`config.mk`:
```
export PLATFORM = asap7
export DESIGN_NAME = enemy_tank_ai_flat
export DESIGN_NICKNAME = d
export VERILOG_FILES = /design/src/rtl/tank_pkg.sv /design/src/rtl/enemy_tank_ai_if.sv /design/src/rtl/lfsr16.sv /design/src/rtl/enemy_tank_ai.sv /design/src/flat_wrapper.sv
export SDC_FILE = /design/constraint.sdc
export NUM_CORES = 1
export LEC_CHECK = 0
export BUFFER_PORTS_ARGS = -buffer_cell BUFx4_ASAP7_75t_R
export CORE_MARGIN = 0.5
export CORE_UTILIZATION = 65
export CORNER = TC
export CTS_CLUSTER_DIAMETER = 5
export DETAILED_ROUTE_END_ITERATION = 8
export GPL_ROUTABILITY_DRIVEN = 0
export PLACE_DENSITY_LB_ADDON = 0.05
export SETUP_SLACK_MARGIN = 15.0
export SLEW_MARGIN = 10
export SYNTH_ARGS = -nofsm -noshare
export SYNTH_HDL_FRONTEND = slang
export SYNTH_SLANG_ARGS = --single-unit
```
`constraint.sdc`:
```
# times in ps, capacitances in fF
create_clock -name clk -period 1880 [get_ports clk]
set_clock_uncertainty 15 [all_clocks]
set_input_delay 282 -clock clk [delete_from_list [all_inputs] [get_ports clk]]
set_output_delay 282 -clock clk [all_outputs]
set_load 2 [all_outputs]
```
`src/rtl/tank_pkg.sv`:
```
// Shared types and constants for the enemy tank AI and its movement/launcher peers.
package tank_pkg;

  localparam int unsigned POS_W  = 11;
  localparam int unsigned DIFF_W = 12;
  localparam int unsigned KEY_W  = 4;
  localparam int unsigned CNT_W  = 8;
  localparam int unsigned LFSR_W = 16;

  localparam logic [LFSR_W-1:0] DEFAULT_SEED = 16'hACE1;

  typedef enum logic [1:0] {
    IDLE    = 2'd0,
    TURN    = 2'd1,
    MOVE    = 2'd2,
    BLOCKED = 2'd3
  } ai_state_t;

  typedef logic [1:0] dir_t;

  localparam dir_t DIR_UP    = 2'd0;
  localparam dir_t DIR_RIGHT = 2'd1;
  localparam dir_t DIR_DOWN  = 2'd2;
  localparam dir_t DIR_LEFT  = 2'd3;

  localparam logic [KEY_W-1:0] KEY_DOWN  = 4'b0001;
  localparam logic [KEY_W-1:0] KEY_UP    = 4'b0010;
  localparam logic [KEY_W-1:0] KEY_LEFT  = 4'b0100;
  localparam logic [KEY_W-1:0] KEY_RIGHT = 4'b1000;

  // Direction excluded from the next turn; valid=0 means no exclusion.
  typedef struct packed {
    logic valid;
    dir_t dir;
  } excl_t;

  function automatic logic [KEY_W-1:0] dir2key(input dir_t d);
    logic [KEY_W-1:0] k;
    case (d)
      DIR_UP:    k = KEY_UP;
      DIR_RIGHT: k = KEY_RIGHT;
      DIR_DOWN:  k = KEY_DOWN;
      default:   k = KEY_LEFT;
    endcase
    return k;
  endfunction

endpackage

```
`src/rtl/enemy_tank_ai_if.sv`:
```
// Frame/collision/position inputs and key/fire outputs between a tank instance and its AI.
interface enemy_tank_ai_if;
  import tank_pkg::*;

  logic             startOfFrame;
  logic             brickCollision;
  logic             tankCollision;
  logic             runEn;
  logic             resetPos;
  logic [POS_W-1:0] myX;
  logic [POS_W-1:0] myY;
  logic [POS_W-1:0] playerX;
  logic [POS_W-1:0] playerY;
  logic [KEY_W-1:0] keyPressed;
  logic             fireReq;
  dir_t             aiDir;

  modport master (
    output startOfFrame, brickCollision, tankCollision, runEn, resetPos,
    output myX, myY, playerX, playerY,
    input  keyPressed, fireReq, aiDir
  );

  modport slave (
    input  startOfFrame, brickCollision, tankCollision, runEn, resetPos,
    input  myX, myY, playerX, playerY,
    output keyPressed, fireReq, aiDir
  );

endinterface

```
`src/rtl/lfsr16.sv`:
```
// Free-running 16-bit Fibonacci LFSR (taps 15,13,12,10); a zero seed falls back to the default.
module lfsr16
  import tank_pkg::*;
(
  input  logic              clk,
  input  logic              reset,
  input  logic              load,
  input  logic [LFSR_W-1:0] seed,
  output logic [LFSR_W-1:0] q
);

  logic [LFSR_W-1:0] seed_eff;
  logic              fb;

  assign seed_eff = (seed == '0) ? DEFAULT_SEED : seed;
  assign fb       = q[15] ^ q[13] ^ q[12] ^ q[10];

  always_ff @(posedge clk) begin
    if (reset || load) begin
      q <= seed_eff;
    end else begin
      q <= {q[LFSR_W-2:0], fb};
    end
  end

endmodule

```
`src/rtl/enemy_tank_ai.sv`:
```
// Enemy tank driver: random/player-seeking direction choice, collision back-off, periodic fire.
module enemy_tank_ai
  import tank_pkg::*;
#(
  parameter logic [LFSR_W-1:0] SEED            = 16'hACE1,
  parameter int unsigned       MIN_HOLD_FRAMES = 30,
  parameter logic [7:0]        HOLD_MASK       = 8'h3F,
  parameter int unsigned       BLOCK_FRAMES    = 8,
  parameter int unsigned       FIRE_PERIOD     = 45,
  parameter bit                CHASE_EN        = 1'b1,
  parameter int unsigned       INITIAL_DIR     = 1
) (
  input  logic           clk,
  input  logic           reset,
  enemy_tank_ai_if.slave bus
);

  localparam logic [CNT_W-1:0] HOLD_BASE  = CNT_W'(MIN_HOLD_FRAMES);
  localparam logic [CNT_W-1:0] BLOCK_LOAD = CNT_W'(BLOCK_FRAMES);
  localparam logic [CNT_W-1:0] FIRE_LAST  = CNT_W'(FIRE_PERIOD - 1);
  localparam dir_t             INIT_DIR   = 2'(INITIAL_DIR);

  ai_state_t         state, state_nx;
  dir_t              ai_dir, ai_dir_nx;
  dir_t              pick, turn_dir;
  logic [KEY_W-1:0]  key, key_nx;
  logic              fire, fire_nx;
  logic [CNT_W-1:0]  hold_cnt, hold_nx;
  logic [CNT_W-1:0]  blk_cnt, blk_nx;
  logic [CNT_W-1:0]  fire_cnt, fire_cnt_nx;
  excl_t             excl, excl_nx;
  logic              coll, coll_prev, coll_prev_nx, coll_edge;
  logic [LFSR_W-1:0] lfsr;
  logic              lfsr_unused;
  logic [DIFF_W-1:0] dx, dy, adx, ady;

  lfsr16 u_lfsr (
    .clk   (clk),
    .reset (reset),
    .load  (1'b0),
    .seed  (SEED),
    .q     (lfsr)
  );

  assign lfsr_unused = ^lfsr[LFSR_W-1:8];

  assign coll      = bus.brickCollision | bus.tankCollision;
  assign coll_edge = coll & ~coll_prev;

  // Direction proposal for the TURN cycle: random, optionally steered along the dominant axis.
  always_comb begin
    dx   = {1'b0, bus.playerX} - {1'b0, bus.myX};
    dy   = {1'b0, bus.playerY} - {1'b0, bus.myY};
    adx  = dx[DIFF_W-1] ? (DIFF_W'(0) - dx) : dx;
    ady  = dy[DIFF_W-1] ? (DIFF_W'(0) - dy) : dy;
    pick = dir_t'(lfsr[1:0]);
    if (CHASE_EN && lfsr[3]) begin
      if ((adx >= ady) && (dx != '0)) begin
        pick = dx[DIFF_W-1] ? DIR_LEFT : DIR_RIGHT;
      end else if (dy != '0) begin
        pick = dy[DIFF_W-1] ? DIR_UP : DIR_DOWN;
      end
    end
    turn_dir = (excl.valid && (pick == excl.dir)) ? dir_t'(pick + 2'd1) : pick;
  end

  always_ff @(posedge clk) begin
    if (reset) begin
      state <= IDLE;
    end else begin
      state <= state_nx;
    end
  end

  always_comb begin
    state_nx = state;
    if (bus.resetPos || !bus.runEn) begin
      state_nx = IDLE;
    end else begin
      case (state)
        IDLE:    if (bus.startOfFrame) state_nx = TURN;
        TURN:    state_nx = MOVE;
        MOVE: begin
          if (coll_edge) begin
            state_nx = BLOCKED;
          end else if (bus.startOfFrame && (hold_cnt <= CNT_W'(1))) begin
            state_nx = TURN;
          end
        end
        BLOCKED: if (bus.startOfFrame && (blk_cnt <= CNT_W'(1))) state_nx = TURN;
        default: state_nx = IDLE;
      endcase
    end
  end

  // Counters, exclusion and the next values of the registered outputs.
  always_comb begin
    ai_dir_nx    = ai_dir;
    hold_nx      = hold_cnt;
    blk_nx       = blk_cnt;
    fire_cnt_nx  = fire_cnt;
    excl_nx      = excl;
    fire_nx      = 1'b0;
    coll_prev_nx = coll;
    if (bus.resetPos) begin
      ai_dir_nx    = INIT_DIR;
      hold_nx      = '0;
      blk_nx       = '0;
      fire_cnt_nx  = '0;
      excl_nx      = '0;
      coll_prev_nx = 1'b0;
    end else if (bus.runEn) begin
      if ((state != IDLE) && bus.startOfFrame) begin
        if (fire_cnt == FIRE_LAST) begin
          fire_nx     = 1'b1;
          fire_cnt_nx = '0;
        end else begin
          fire_cnt_nx = fire_cnt + CNT_W'(1);
        end
      end
      case (state)
        IDLE: if (bus.startOfFrame) excl_nx = '0;
        TURN: begin
          ai_dir_nx = turn_dir;
          hold_nx   = HOLD_BASE + CNT_W'(lfsr[7:0] & HOLD_MASK);
        end
        MOVE: begin
          if (coll_edge) begin
            blk_nx  = BLOCK_LOAD;
            excl_nx = '{valid: 1'b1, dir: ai_dir};
          end else if (bus.startOfFrame) begin
            hold_nx = hold_cnt - CNT_W'(1);
            if (hold_cnt <= CNT_W'(1)) excl_nx = '0;
          end
        end
        BLOCKED: if (bus.startOfFrame) blk_nx = blk_cnt - CNT_W'(1);
        default: ;
      endcase
    end
    key_nx = (state_nx == MOVE) ? dir2key(ai_dir_nx) : '0;
  end

  always_ff @(posedge clk) begin
    if (reset) begin
      ai_dir    <= INIT_DIR;
      key       <= '0;
      fire      <= 1'b0;
      hold_cnt  <= '0;
      blk_cnt   <= '0;
      fire_cnt  <= '0;
      excl      <= '0;
      coll_prev <= 1'b0;
    end else begin
      ai_dir    <= ai_dir_nx;
      key       <= key_nx;
      fire      <= fire_nx;
      hold_cnt  <= hold_nx;
      blk_cnt   <= blk_nx;
      fire_cnt  <= fire_cnt_nx;
      excl      <= excl_nx;
      coll_prev <= coll_prev_nx;
    end
  end

  assign bus.keyPressed = key;
  assign bus.fireReq    = fire;
  assign bus.aiDir      = ai_dir;

endmodule

```
`src/flat_wrapper.sv`:
```
// flat-port wrapper written by rule: the top's interface ports become plain ports
module enemy_tank_ai_flat import tank_pkg::*;
#(
  parameter logic [LFSR_W-1:0] SEED            = 16'hACE1,
  parameter int unsigned       MIN_HOLD_FRAMES = 30,
  parameter logic [7:0]        HOLD_MASK       = 8'h3F,
  parameter int unsigned       BLOCK_FRAMES    = 8,
  parameter int unsigned       FIRE_PERIOD     = 45,
  parameter bit                CHASE_EN        = 1'b1,
  parameter int unsigned       INITIAL_DIR     = 1
)
  (clk, reset, bus_startOfFrame, bus_brickCollision, bus_tankCollision, bus_runEn, bus_resetPos, bus_myX, bus_myY, bus_playerX, bus_playerY, bus_keyPressed, bus_fireReq, bus_aiDir);
  enemy_tank_ai_if bus_i ();
  input  logic clk;
  input  logic reset;
  input wire logic [$bits(bus_i.startOfFrame)-1:0] bus_startOfFrame;
  input wire logic [$bits(bus_i.brickCollision)-1:0] bus_brickCollision;
  input wire logic [$bits(bus_i.tankCollision)-1:0] bus_tankCollision;
  input wire logic [$bits(bus_i.runEn)-1:0] bus_runEn;
  input wire logic [$bits(bus_i.resetPos)-1:0] bus_resetPos;
  input wire logic [$bits(bus_i.myX)-1:0] bus_myX;
  input wire logic [$bits(bus_i.myY)-1:0] bus_myY;
  input wire logic [$bits(bus_i.playerX)-1:0] bus_playerX;
  input wire logic [$bits(bus_i.playerY)-1:0] bus_playerY;
  output wire logic [$bits(bus_i.keyPressed)-1:0] bus_keyPressed;
  output wire logic [$bits(bus_i.fireReq)-1:0] bus_fireReq;
  output wire logic [$bits(bus_i.aiDir)-1:0] bus_aiDir;
  assign bus_i.startOfFrame = bus_startOfFrame;
  assign bus_i.brickCollision = bus_brickCollision;
  assign bus_i.tankCollision = bus_tankCollision;
  assign bus_i.runEn = bus_runEn;
  assign bus_i.resetPos = bus_resetPos;
  assign bus_i.myX = bus_myX;
  assign bus_i.myY = bus_myY;
  assign bus_i.playerX = bus_playerX;
  assign bus_i.playerY = bus_playerY;
  assign bus_keyPressed = bus_i.keyPressed;
  assign bus_fireReq = bus_i.fireReq;
  assign bus_aiDir = bus_i.aiDir;
  enemy_tank_ai #(.SEED(SEED), .MIN_HOLD_FRAMES(MIN_HOLD_FRAMES), .HOLD_MASK(HOLD_MASK), .BLOCK_FRAMES(BLOCK_FRAMES), .FIRE_PERIOD(FIRE_PERIOD), .CHASE_EN(CHASE_EN), .INITIAL_DIR(INITIAL_DIR)) u_core (.clk(clk), .reset(reset), .bus(bus_i));
endmodule
```
==> results_dict.tcl, run 1 <==
set metrics [dict create \
    slew_headroom_pct 61.5 \
    cts_resized 0 \
    post-cts-setup-buffers 0 \
    end_kind "flop" \
    synth_fp_nets 661 \
    tightest_slew_ps 123 \
    power.internal_mw 0.0752 \
    cts_root_buf "BUFx4" \
    start_util_pct 65.5 \
    maxSlewViolCount 0 \
    final_cells 735 \
    die_h_microns 11.8 \
    p_per_area_nw_per_um2 1390 \
    hp-class "flop to flop" \
    cp_top_family "compound AO/OA/AOI/OAI gates" \
    pre_cts_slack_ps 932 \
    cp_slowest_cell "AO221x1" \
    ys_warn_count 1 \
    finalSetupViolations 0 \
    fmaxAchievable_mhz 1130 \
    fin_area_sq_um 84.4 \
    placed_cell_area_sq_um 83.0 \
    swShare_pct 35.6 \
    dr_wl_m4_microns 58 \
    cts_tree "done" \
    syn_area_per_cell_sq_um 0.126 \
    port_buffers 57 \
    clkTransAtPathRegs_ps 32 \
    use_m3_pct 26.2 \
    cp_max_fo 10 \
    crit_type "primary input to flop" \
    worstPathRequired_ps 1909 \
    wl_m3_microns 690 \
    final_cell_mix "BUFx4 (62), INVx1 (55), DFFHQNx1 (53), XNOR2x2 (43), NAND2x1 (42)" \
    ys.flop_type "DFFHQNx1" \
    dp.cells 727 \
    cts_buffer_depth 2 \
    num_antenna_cells 0 \
    dp_hpwl_microns 1040 \
    status "complete, no violations" \
    arrival_ps 912 \
    layout_commonest_cell "BUFx4" \
    fp.dieArea_sq_um 140 \
    p_leak_nw 68.3 \
    wirelength_microns 1240 \
    grt_pass1_wl_microns 2110 \
    seqPwrFrac_pct 29.8 \
    synth_cells 607 \
    grt-busiest-layer "M3" \
    rsz0062_at_grt "false" \
    crit_buf_inv 2 \
    cts_hold_buf 0 \
    ir_drop_mv 1.64 \
    gr-total-overflow 0 \
    fin_nets 708 \
    wire_per_inst_microns 1.68 \
    max_stage_delay_ps 52 \
    grt_pass1_vias 5254 \
    rows 40 \
    ant_nets 0 \
    vias_per_cell 7.49 \
    use_m2_pct 23.1 \
    fin_ws_ps 997 \
    ys_ff_latch 53 \
    cts_max_level 2 \
    netlist_area_sq_um 76.4 \
    area_delta_synth_final_pct 10.5 \
    finalHoldViolCount 0 \
    async_reset_ff_share_pct 0 \
    numClockSinks 53 \
    n_fill_cell 674 \
    finalCriticalPeriod_ps 883 \
    drc 0 \
    crit_chain "BUFx4 > INVx1 > AND2x2 > FAx1 > FAx1 > AO221x1 > AO31x2 > AO32x1 > OAI21x1 > AO31x2 > XOR2x1 > AOI221x1 > OA31x2 > OA211x2 > AOI211x1 > NOR2x1 > OR4x1 > OA22x2 > NAND2x1" \
    comb_power_share_pct 50.8 \
    cap_violations 0 \
    die_w_microns 11.8 \
    wl_m2_microns 461 \
    grt_usage_pct 11.1 \
    post-route-period-util_pct 47.0 \
    p_clk_share_pct 19.4 \
    clk_latency_ps 60 \
    synth.distinct_cells 49 \
    grt_max_degree 19 \
    num_vias 5504 \
    core_sq_um 117 \
    post-route-util_pct 72.4 \
    drt-initial-drc-count 91 \
    setup_tns_ps 0 \
    power.switching_mw 0.0416 \
    dr.pass1.iters 4 \
    cp-start-kind "primary input" \
    ios 58 \
    gr-usage-m4_pct 1.11 \
    cts_buffers 5 \
    drive_above_1_share_pct 40.6 \
    synth_seq_area_share_pct 20.2 \
]
-- cells by family after synthesis --
| group | count (synthesis) | share of synthesized area (%) |
|---|---|---|
| flops | 53 | 20.2 |
| fa+ha+maj | 9 | 1.83 |
| compound gates | 180 | 31.5 |
| xor+xnor | 62 | 13.1 |
| buf+inv | 76 | 5.46 |
| simple gates | 227 | 27.9 |
-- path summary, 6_finish.rpt --
kind / from / end / cells after the start / slack (ps)
min: u_core.u_lfsr.q[9]$_SDFF_PP0_ / u_core.u_lfsr.q[10]$_SDFF_PP1_ / 1 / 31
max: bus_playerX[0] / u_core.bus.aiDir[0]$_SDFF_PP1_ / 19 / 997
max reg2reg: u_core.hold_cnt[5]$_SDFFE_PP0P_ / u_core.blk_cnt[7]$_SDFFE_PP0P_ / 12 / 1387
min reg2reg: u_core.u_lfsr.q[9]$_SDFF_PP0_ / u_core.u_lfsr.q[10]$_SDFF_PP1_ / 1 / 31
-- layout make-up --
cell class	instances	area, sq um	share of cell area, %
clock inverters	2	0.423	0.501
inverters	59	2.64	3.13
repair buffers	57	5.82	6.89
flip-flops and latches	53	15.5	18.3
clock buffers	6	0.948	1.12
well taps	80	2.33	2.76
multi-input cells	478	56.8	67.3
-- per-stage QoR --
stage	hold WS, ps	total power [mW]
floorplan	30.7	0.0881
global placement	31.3	0.0949
detailed placement	31.6	0.0956
CTS	31.4	0.117
global route	32.4	0.121
finish	30.7	0.117
-- sequential cells by signal (all words and copies together) (netlist names), 2 cells and up --
name,cells
u_core.blk_cnt,8
u_core.excl,3
u_core.fire_cnt,8
u_core.state,2
u_core.hold_cnt,8
u_core.bus.keyPressed,4
u_core.bus.aiDir,2
u_core.u_lfsr.q,16
-- Yosys cell counts, types with 2 or more instances --
cell type   n  share of area, %
AND5x1      4              0.61
OR4x1       8               1.1
AND4x1     17               2.3
NOR2x1     34               3.9
XNOR2x2    43               9.0
AOI21x1    13               2.0
AND3x1     39               4.5
XNOR2x1     3              0.69
OA211x2    18               2.7
AO211x2     8               2.4
OA21x2     33               4.4
AOI22x1     4              0.76
AO31x2      7               2.1
NOR3x1      5               1.0
AO21x1     31               3.5
AND2x2     35               4.0
AOI221x1    7               1.9
BUFx2      11               1.0
FAx1        3              0.80
INVx1      55               3.1
NAND3x1     6               1.3
BUFx6f      3              0.57
AO32x1      3              0.46
OR3x1      20               2.3
DFFHQNx1   53                20
MAJx2       6               1.0
OR5x1       2              0.31
OA22x2      4              0.76
OA31x2      7               2.0
AO221x1     6               1.1
NAND2x1    42               4.8
XOR2x2     15               3.1
INVx2       4              0.31
AOI211x1    9               2.1
OR2x2      13               1.5
OAI21x1    16               2.4
AO22x1      5              0.86
OAI22x1     3              0.57
BUFx3       2              0.23
-- layer usage --
layer	share of wire (%)	vias to the layer above
M7	0	-
M2	37	3014
M3	56	190
M5	2.3	0
M4	4.7	36
M6	0	0
M1	-	2264
-- power groups by stage --
stage	registers (mW)	clock network (mW)	logic (mW)
after floorplan	0.0360	0	0.0522
after global placement	0.0363	0	0.0587
after detailed placement	0.0363	0	0.0594
after CTS	0.0348	0.0227	0.0595
after global routing	0.0349	0.0238	0.0619
final	0.0348	0.0227	0.0594
(Power assumes the default switching activity.)
==> run 2: changes to the inputs <==
Settings changed: CORE_UTILIZATION 65 to 61.
Clock period 1880 ps to 830 ps, I/O delays scaled along.
==> run 2 against run 1 <==
Net effect: sequential cell count unchanged; non-clock buffer count is the same; cell count grew 0.27%; hold slack lost 0.84 ps; critical path depth is the same; routed wire length increased by 3.3%; sequential power increased by 130%; first-iteration DRC count is 1.1% higher; utilization shrank 4.0 points; sequential share of layout area is 0.060 points higher; count of clock-buffer cells in the layout shrank 1; largest cell class unchanged; highest routed layer unchanged.
==> results_dict.tcl, run 2 (synthesis gave the netlist of run 1 again) <==
set metrics [dict create \
    end_kind "flop" \
    drive_above_1_share_pct 40.6 \
    p_leak_nw 67.7 \
    setup_tns_ps 0 \
    slew_headroom_pct 61.1 \
    ir_drop_mv 2.63 \
    worstPathRequired_ps 860 \
    die_h_microns 12.2 \
    finalSetupViolations 0 \
    area_delta_synth_final_pct 10.1 \
    gr-total-overflow 0 \
    final_cell_mix "BUFx4 (62), INVx1 (55), DFFHQNx1 (53), XNOR2x2 (43), NAND2x1 (42)" \
    start_util_pct 62.1 \
    cts_tree "done" \
    dp.cells 729 \
    post-cts-setup-buffers 0 \
    r2r_cells 12 \
    grt_pass1_vias 5390 \
    rsz0062_at_grt "false" \
    holdPathStages 1 \
    fp.dieArea_sq_um 149 \
    maxSlewViolCount 0 \
    grt_max_degree 19 \
    ant_nets 0 \
    cts_buffers 5 \
    core_sq_um 123 \
    die_w_microns 12.2 \
    p_clk_share_pct 15.8 \
    cp_max_fo 10 \
    dr.pass1.iters 4 \
    numClockSinks 53 \
    fin_nets 708 \
    dp_hpwl_microns 1060 \
    clkTransAtPathRegs_ps 30 \
    crit_type "primary input to flop" \
    grt_usage_pct 10.7 \
    cts_resized 0 \
    fmaxAchievable_mhz 1380 \
    cp-start-kind "primary input" \
    power.internal_mw 0.159 \
    tightest_slew_ps 124 \
    num_vias 5484 \
    wirelength_microns 1280 \
    p_per_area_nw_per_um2 3020 \
    largest_reg_flops 16 \
    drt-initial-drc-count 92 \
    wire_per_inst_microns 1.74 \
    regMostFlops "u_core.u_lfsr.q" \
    comb_power_share_pct 53.1 \
    swShare_pct 37.3 \
    cts_buffer_depth 2 \
    arrival_ps 754 \
    cts_hold_buf 0 \
    cts_max_level 2 \
    cts_root_buf "BUFx4" \
    port_buffers 57 \
    cap_violations 0 \
    finalHoldViolCount 0 \
    layout_commonest_cell "BUFx4" \
    clk_latency_ps 60 \
    grt_pass1_wl_microns 2210 \
    rows 41 \
    power.switching_mw 0.0946 \
    final_cells 737 \
    drc 0 \
    ios 58 \
    vias_per_cell 7.44 \
    status "complete, no violations" \
    post-route-period-util_pct 87.2 \
    finalCriticalPeriod_ps 724 \
    num_antenna_cells 0 \
    seqPwrFrac_pct 31.1 \
    hp-class "flop to flop" \
]
## run 2: cell count changes in the layout (fill, tap and decap cells not counted), sizes merged
cell / previous run / this run
BUF: 63 / 62
INV: 60 / 61
## run 2: worst paths after layout
check	from	end	slack (ps)
worst min-delay path	u_core.u_lfsr.q[9]$_SDFF_PP0_	u_core.u_lfsr.q[10]$_SDFF_PP1_	30
worst min register to register	u_core.u_lfsr.q[9]$_SDFF_PP0_	u_core.u_lfsr.q[10]$_SDFF_PP1_	30
worst max register to register	u_core.hold_cnt[5]$_SDFFE_PP0P_	u_core.blk_cnt[7]$_SDFFE_PP0P_	338
worst max-delay path	bus_playerX[0]	u_core.bus.aiDir[0]$_SDFF_PP1_	106
## run 2: layout make-up
class | instances | area, sq um
fill | 712 | 39.0
inverter | 59 | 2.64
multi-input combinational | 478 | 56.8
timing repair buffer | 57 | 5.82
clock buffer | 5 | 0.510
clock inverter | 3 | 0.525
tap | 82 | 2.39
sequential | 53 | 15.5
## run 2: worst max-delay path, stage by stage
cell and delay (ps):
BUFx4 21, INVx1 7, AND2x2 21, FAx1 37, FAx1 45, AO221x1 52, AO31x2 23, AO32x1 48
OAI21x1 48, AO31x2 46, XOR2x1 34, AOI221x1 29, OA31x2 30, OA211x2 37, AOI211x1 34, NOR2x1 22
OR4x1 39, OA22x2 36, NAND2x1 17
## run 2: per-stage QoR
step / hold WS (ps) / utilization [%] / setup slack (ps) / instance area [sq um] / total power [mW]
floorplan: 30.7 / - / 105 / 76.4 / 0.200
global placement: 31.2 / 67.5 / 56.2 / 83.1 / 0.215
detailed placement: 31.0 / 67.5 / 40.8 / 83.1 / 0.217
CTS: 30.1 / 68.3 / 108 / 84.1 / 0.255
global route: 32.4 / 68.3 / 86.5 / 84.1 / 0.262
finish: 29.9 / 68.3 / 106 / 84.1 / 0.254
## run 2: routing by layer
| metal | track usage (%) | routed length (microns) | part of all wire, % |
|---|---|---|---|
| M2 | 22.4 | 472 | 37 |
| M3 | 25.7 | 730 | 57 |
| M4 | 1.15 | 49 | 3.8 |
| M5 | 2.13 | 26 | 2.0 |
| M6 | 0 | 0 | 0 |
| M7 | 0 | 0 | 0 |
## run 2: power by group through the flow
stage / Combinational [mW] / Sequential, mW / Clock [mW]
after floorplan: 0.118 / 0.0814 / 0
after global placement: 0.133 / 0.0823 / 0
after detailed placement: 0.135 / 0.0823 / 0
after CTS: 0.135 / 0.0790 / 0.0407
after global routing: 0.141 / 0.0791 / 0.0426
final: 0.135 / 0.0790 / 0.0400
==> run 3: changes to the inputs <==
Settings changed: CORE_UTILIZATION 61 to 55.
Clock period 830 ps to 640 ps, I/O delays scaled along.
==> run 3 against run 2 <==
Net effect: the flow now finishes with violations (negative setup slack); non-clock buffer count up 97; die area up 10%; first-iteration DRC count up 13%; sequential share of layout area down 1.8 points; hold slack better by 0.19 ps; via count up 5.9%; combinational power up 54%; setup slack worse by 110 ps; clock power up 40%; critical endpoint is now u_core.bus.keyPressed[1]$_SDFF_PP0_.
==> results_dict.tcl, run 3 (synthesis gave the netlist of run 1 again) <==
set metrics [dict create \
    status "finished, violations left" \
    violations "negative setup slack" \
    cts_max_level 2 \
    final_cell_mix "BUFx3 (93), BUFx4 (60), DFFHQNx1 (53), INVx1 (52), XNOR2x2 (43)" \
    power_mw 0.367 \
    vias_per_cell 6.93 \
    cts_root_buf "BUFx4" \
    die_w_microns 12.8 \
    post-route-period-util_pct 101 \
    layout_commonest_cell "BUFx3" \
    ant_nets 0 \
    drt-initial-drc-count 104 \
    setup_tns_ps -20.0 \
    finalHoldViolCount 0 \
    timing.rr.start "u_core.hold_cnt[5]$_SDFFE_PP0P_" \
    gr-total-overflow 0 \
    die_h_microns 12.8 \
    cts_hold_buf 0 \
    area_delta_synth_final_pct 22.2 \
    r2r_cells 12 \
    holdPathStages 1 \
    hp-class "flop to flop" \
    grt_usage_pct 10.3 \
    multiInputGateArea_sq_um 57.0 \
    comb_power_share_pct 56.8 \
    gr-usage-m4_pct 1.32 \
    dr.pass1.iters 4 \
    slew_headroom_pct 62.5 \
    regArea_sq_um 15.5 \
    ios 58 \
    num_vias 5809 \
    wirelength_microns 1350 \
    wire_per_inst_microns 1.61 \
    fin_ws_ps -6.08 \
    r2r_end "u_core.blk_cnt[7]$_SDFFE_PP0P_" \
    p_leak_nw 81.0 \
    placed_cell_area_sq_um 91.1 \
    core_sq_um 136 \
    drive_above_1_share_pct 48.9 \
    grt_pass1_vias 5678 \
    grt-busiest-layer "M3" \
    maxSlewViolCount 0 \
    p_clk_share_pct 15.2 \
    clk_latency_ps 59 \
    fp.dieArea_sq_um 164 \
    arrival_ps 678 \
    p_per_area_nw_per_um2 3930 \
    fin_nets 805 \
    dp_hpwl_microns 1140 \
    swShare_pct 34.6 \
    min-delay-start "u_core.u_lfsr.q[9]$_SDFF_PP0_" \
    rows 43 \
    cap_violations 0 \
    power.internal_mw 0.240 \
    start_util_pct 56.2 \
    pre_cts_slack_ps -98.2 \
    num_antenna_cells 0 \
    use_m2_pct 20.2 \
    cts_buffers 5 \
    fmaxAchievable_mhz 1550 \
    rrSetupSlack_ps 148 \
    finalCriticalPeriod_ps 646 \
    numClockSinks 53 \
    use_m3_pct 25.7 \
    min_to "u_core.u_lfsr.q[10]$_SDFF_PP1_" \
    power.switching_mw 0.127 \
    cp-start-kind "primary input" \
    ir_drop_mv 1.49 \
    tightest_slew_ps 120 \
    rsz0062_at_grt "true" \
    worstPathRequired_ps 672 \
    cp_max_fo 5 \
    fin_area_sq_um 93.4 \
    finalSetupViolations 4 \
    post-route-util_pct 68.6 \
    crit_type "primary input to flop" \
    end_kind "flop" \
    port_buffers 57 \
    clkTransAtPathRegs_ps 29 \
    n_fill_cell 731 \
    regMostFlops "u_core.u_lfsr.q" \
    grt_max_degree 17 \
    drc 0 \
    largest_reg_flops 16 \
    cts_tree "done" \
    cts_buffer_depth 2 \
    grt_pass1_wl_microns 2310 \
    seqPwrFrac_pct 28.0 \
]
-- run 3: cell count changes in the layout (fill, tap and decap cells not counted), sizes merged --
cell	before	now
BUF	62	161
INV	61	60
CKINVDC	1	0
-- run 3: area by class of cell --
class,instances,area share [%]
multi-input combinational,478,61.0
inverter,59,2.97
clock buffer,7,0.890
sequential,53,16.6
timing repair buffer,154,15.8
clock inverter,1,0.109
tap,86,2.69
-- run 3: timing repair --
action,CTS,global route
setup endpoints to repair,6,6
pin swaps,33,4
setup buffers,11,0
hold endpoints to repair,0,0
gates resized for setup,8,0
gates cloned,0,0
-- run 3: layer usage --
layer  vias up  routed length [microns]
M7           -                        0
M6           0                        0
M5           0                       21
M4          43                       45
M3         169                      785
M2        3140                      495
M1        2457                        -
-- run 3: worst max-delay path by stage --
| stage | startpoint | to | slack [ps] | cells after the start |
|---|---|---|---|---|
| 2_1_floorplan | bus_playerX[0] | u_core.bus.keyPressed[3]$_SDFF_PP0_ | -51 | 18 |
| 3_3_place_gp | bus_playerX[0] | u_core.bus.keyPressed[0]$_SDFF_PP0_ | -83 | 20 |
| 3_5_place_dp | bus_playerX[0] | u_core.bus.keyPressed[3]$_SDFF_PP0_ | -98 | 20 |
| 4_1_cts | bus_playerX[0] | u_core.bus.keyPressed[1]$_SDFF_PP0_ | -0.4 | 21 |
| 5_1_grt | bus_playerX[0] | u_core.bus.keyPressed[1]$_SDFF_PP0_ | -21 | 20 |
| 6_report | bus_playerX[0] | u_core.bus.keyPressed[1]$_SDFF_PP0_ | -6 | 20 |
-- run 3: power by group through the flow --
stage | combinational [mW] | sequential [mW] | clock (mW)
finish | 0.208 | 0.103 | 0.0559
global route | 0.216 | 0.103 | 0.0594
CTS | 0.208 | 0.103 | 0.0566
detailed placement | 0.203 | 0.107 | 0
global placement | 0.201 | 0.107 | 0
floorplan | 0.153 | 0.106 | 0
-- run 3: critical path: stages --
cell	delay, ps
BUFx12f	14
INVx8	6
AND2x4	17
FAx1	27
FAx1	42
BUFx3	29
XNOR2x2	35
OR3x1	37
AOI221x1	25
AND4x2	48
AO31x2	28
XOR2x1	32
AOI221x1	25
OA31x2	30
OA211x2	37
AOI211x1	33
AND4x1	38
OR4x1	17
OA22x2	32
AND3x1	27
-- run 3: per-stage QoR --
step / hold slack (ps) / instances
2_1_floorplan: 30.7 / 607
3_3_place_gp: 31.0 / 819
3_5_place_dp: 31.2 / 819
4_1_cts: 30.5 / 838
5_1_grt: 32.7 / 838
6_report: 30.0 / 838
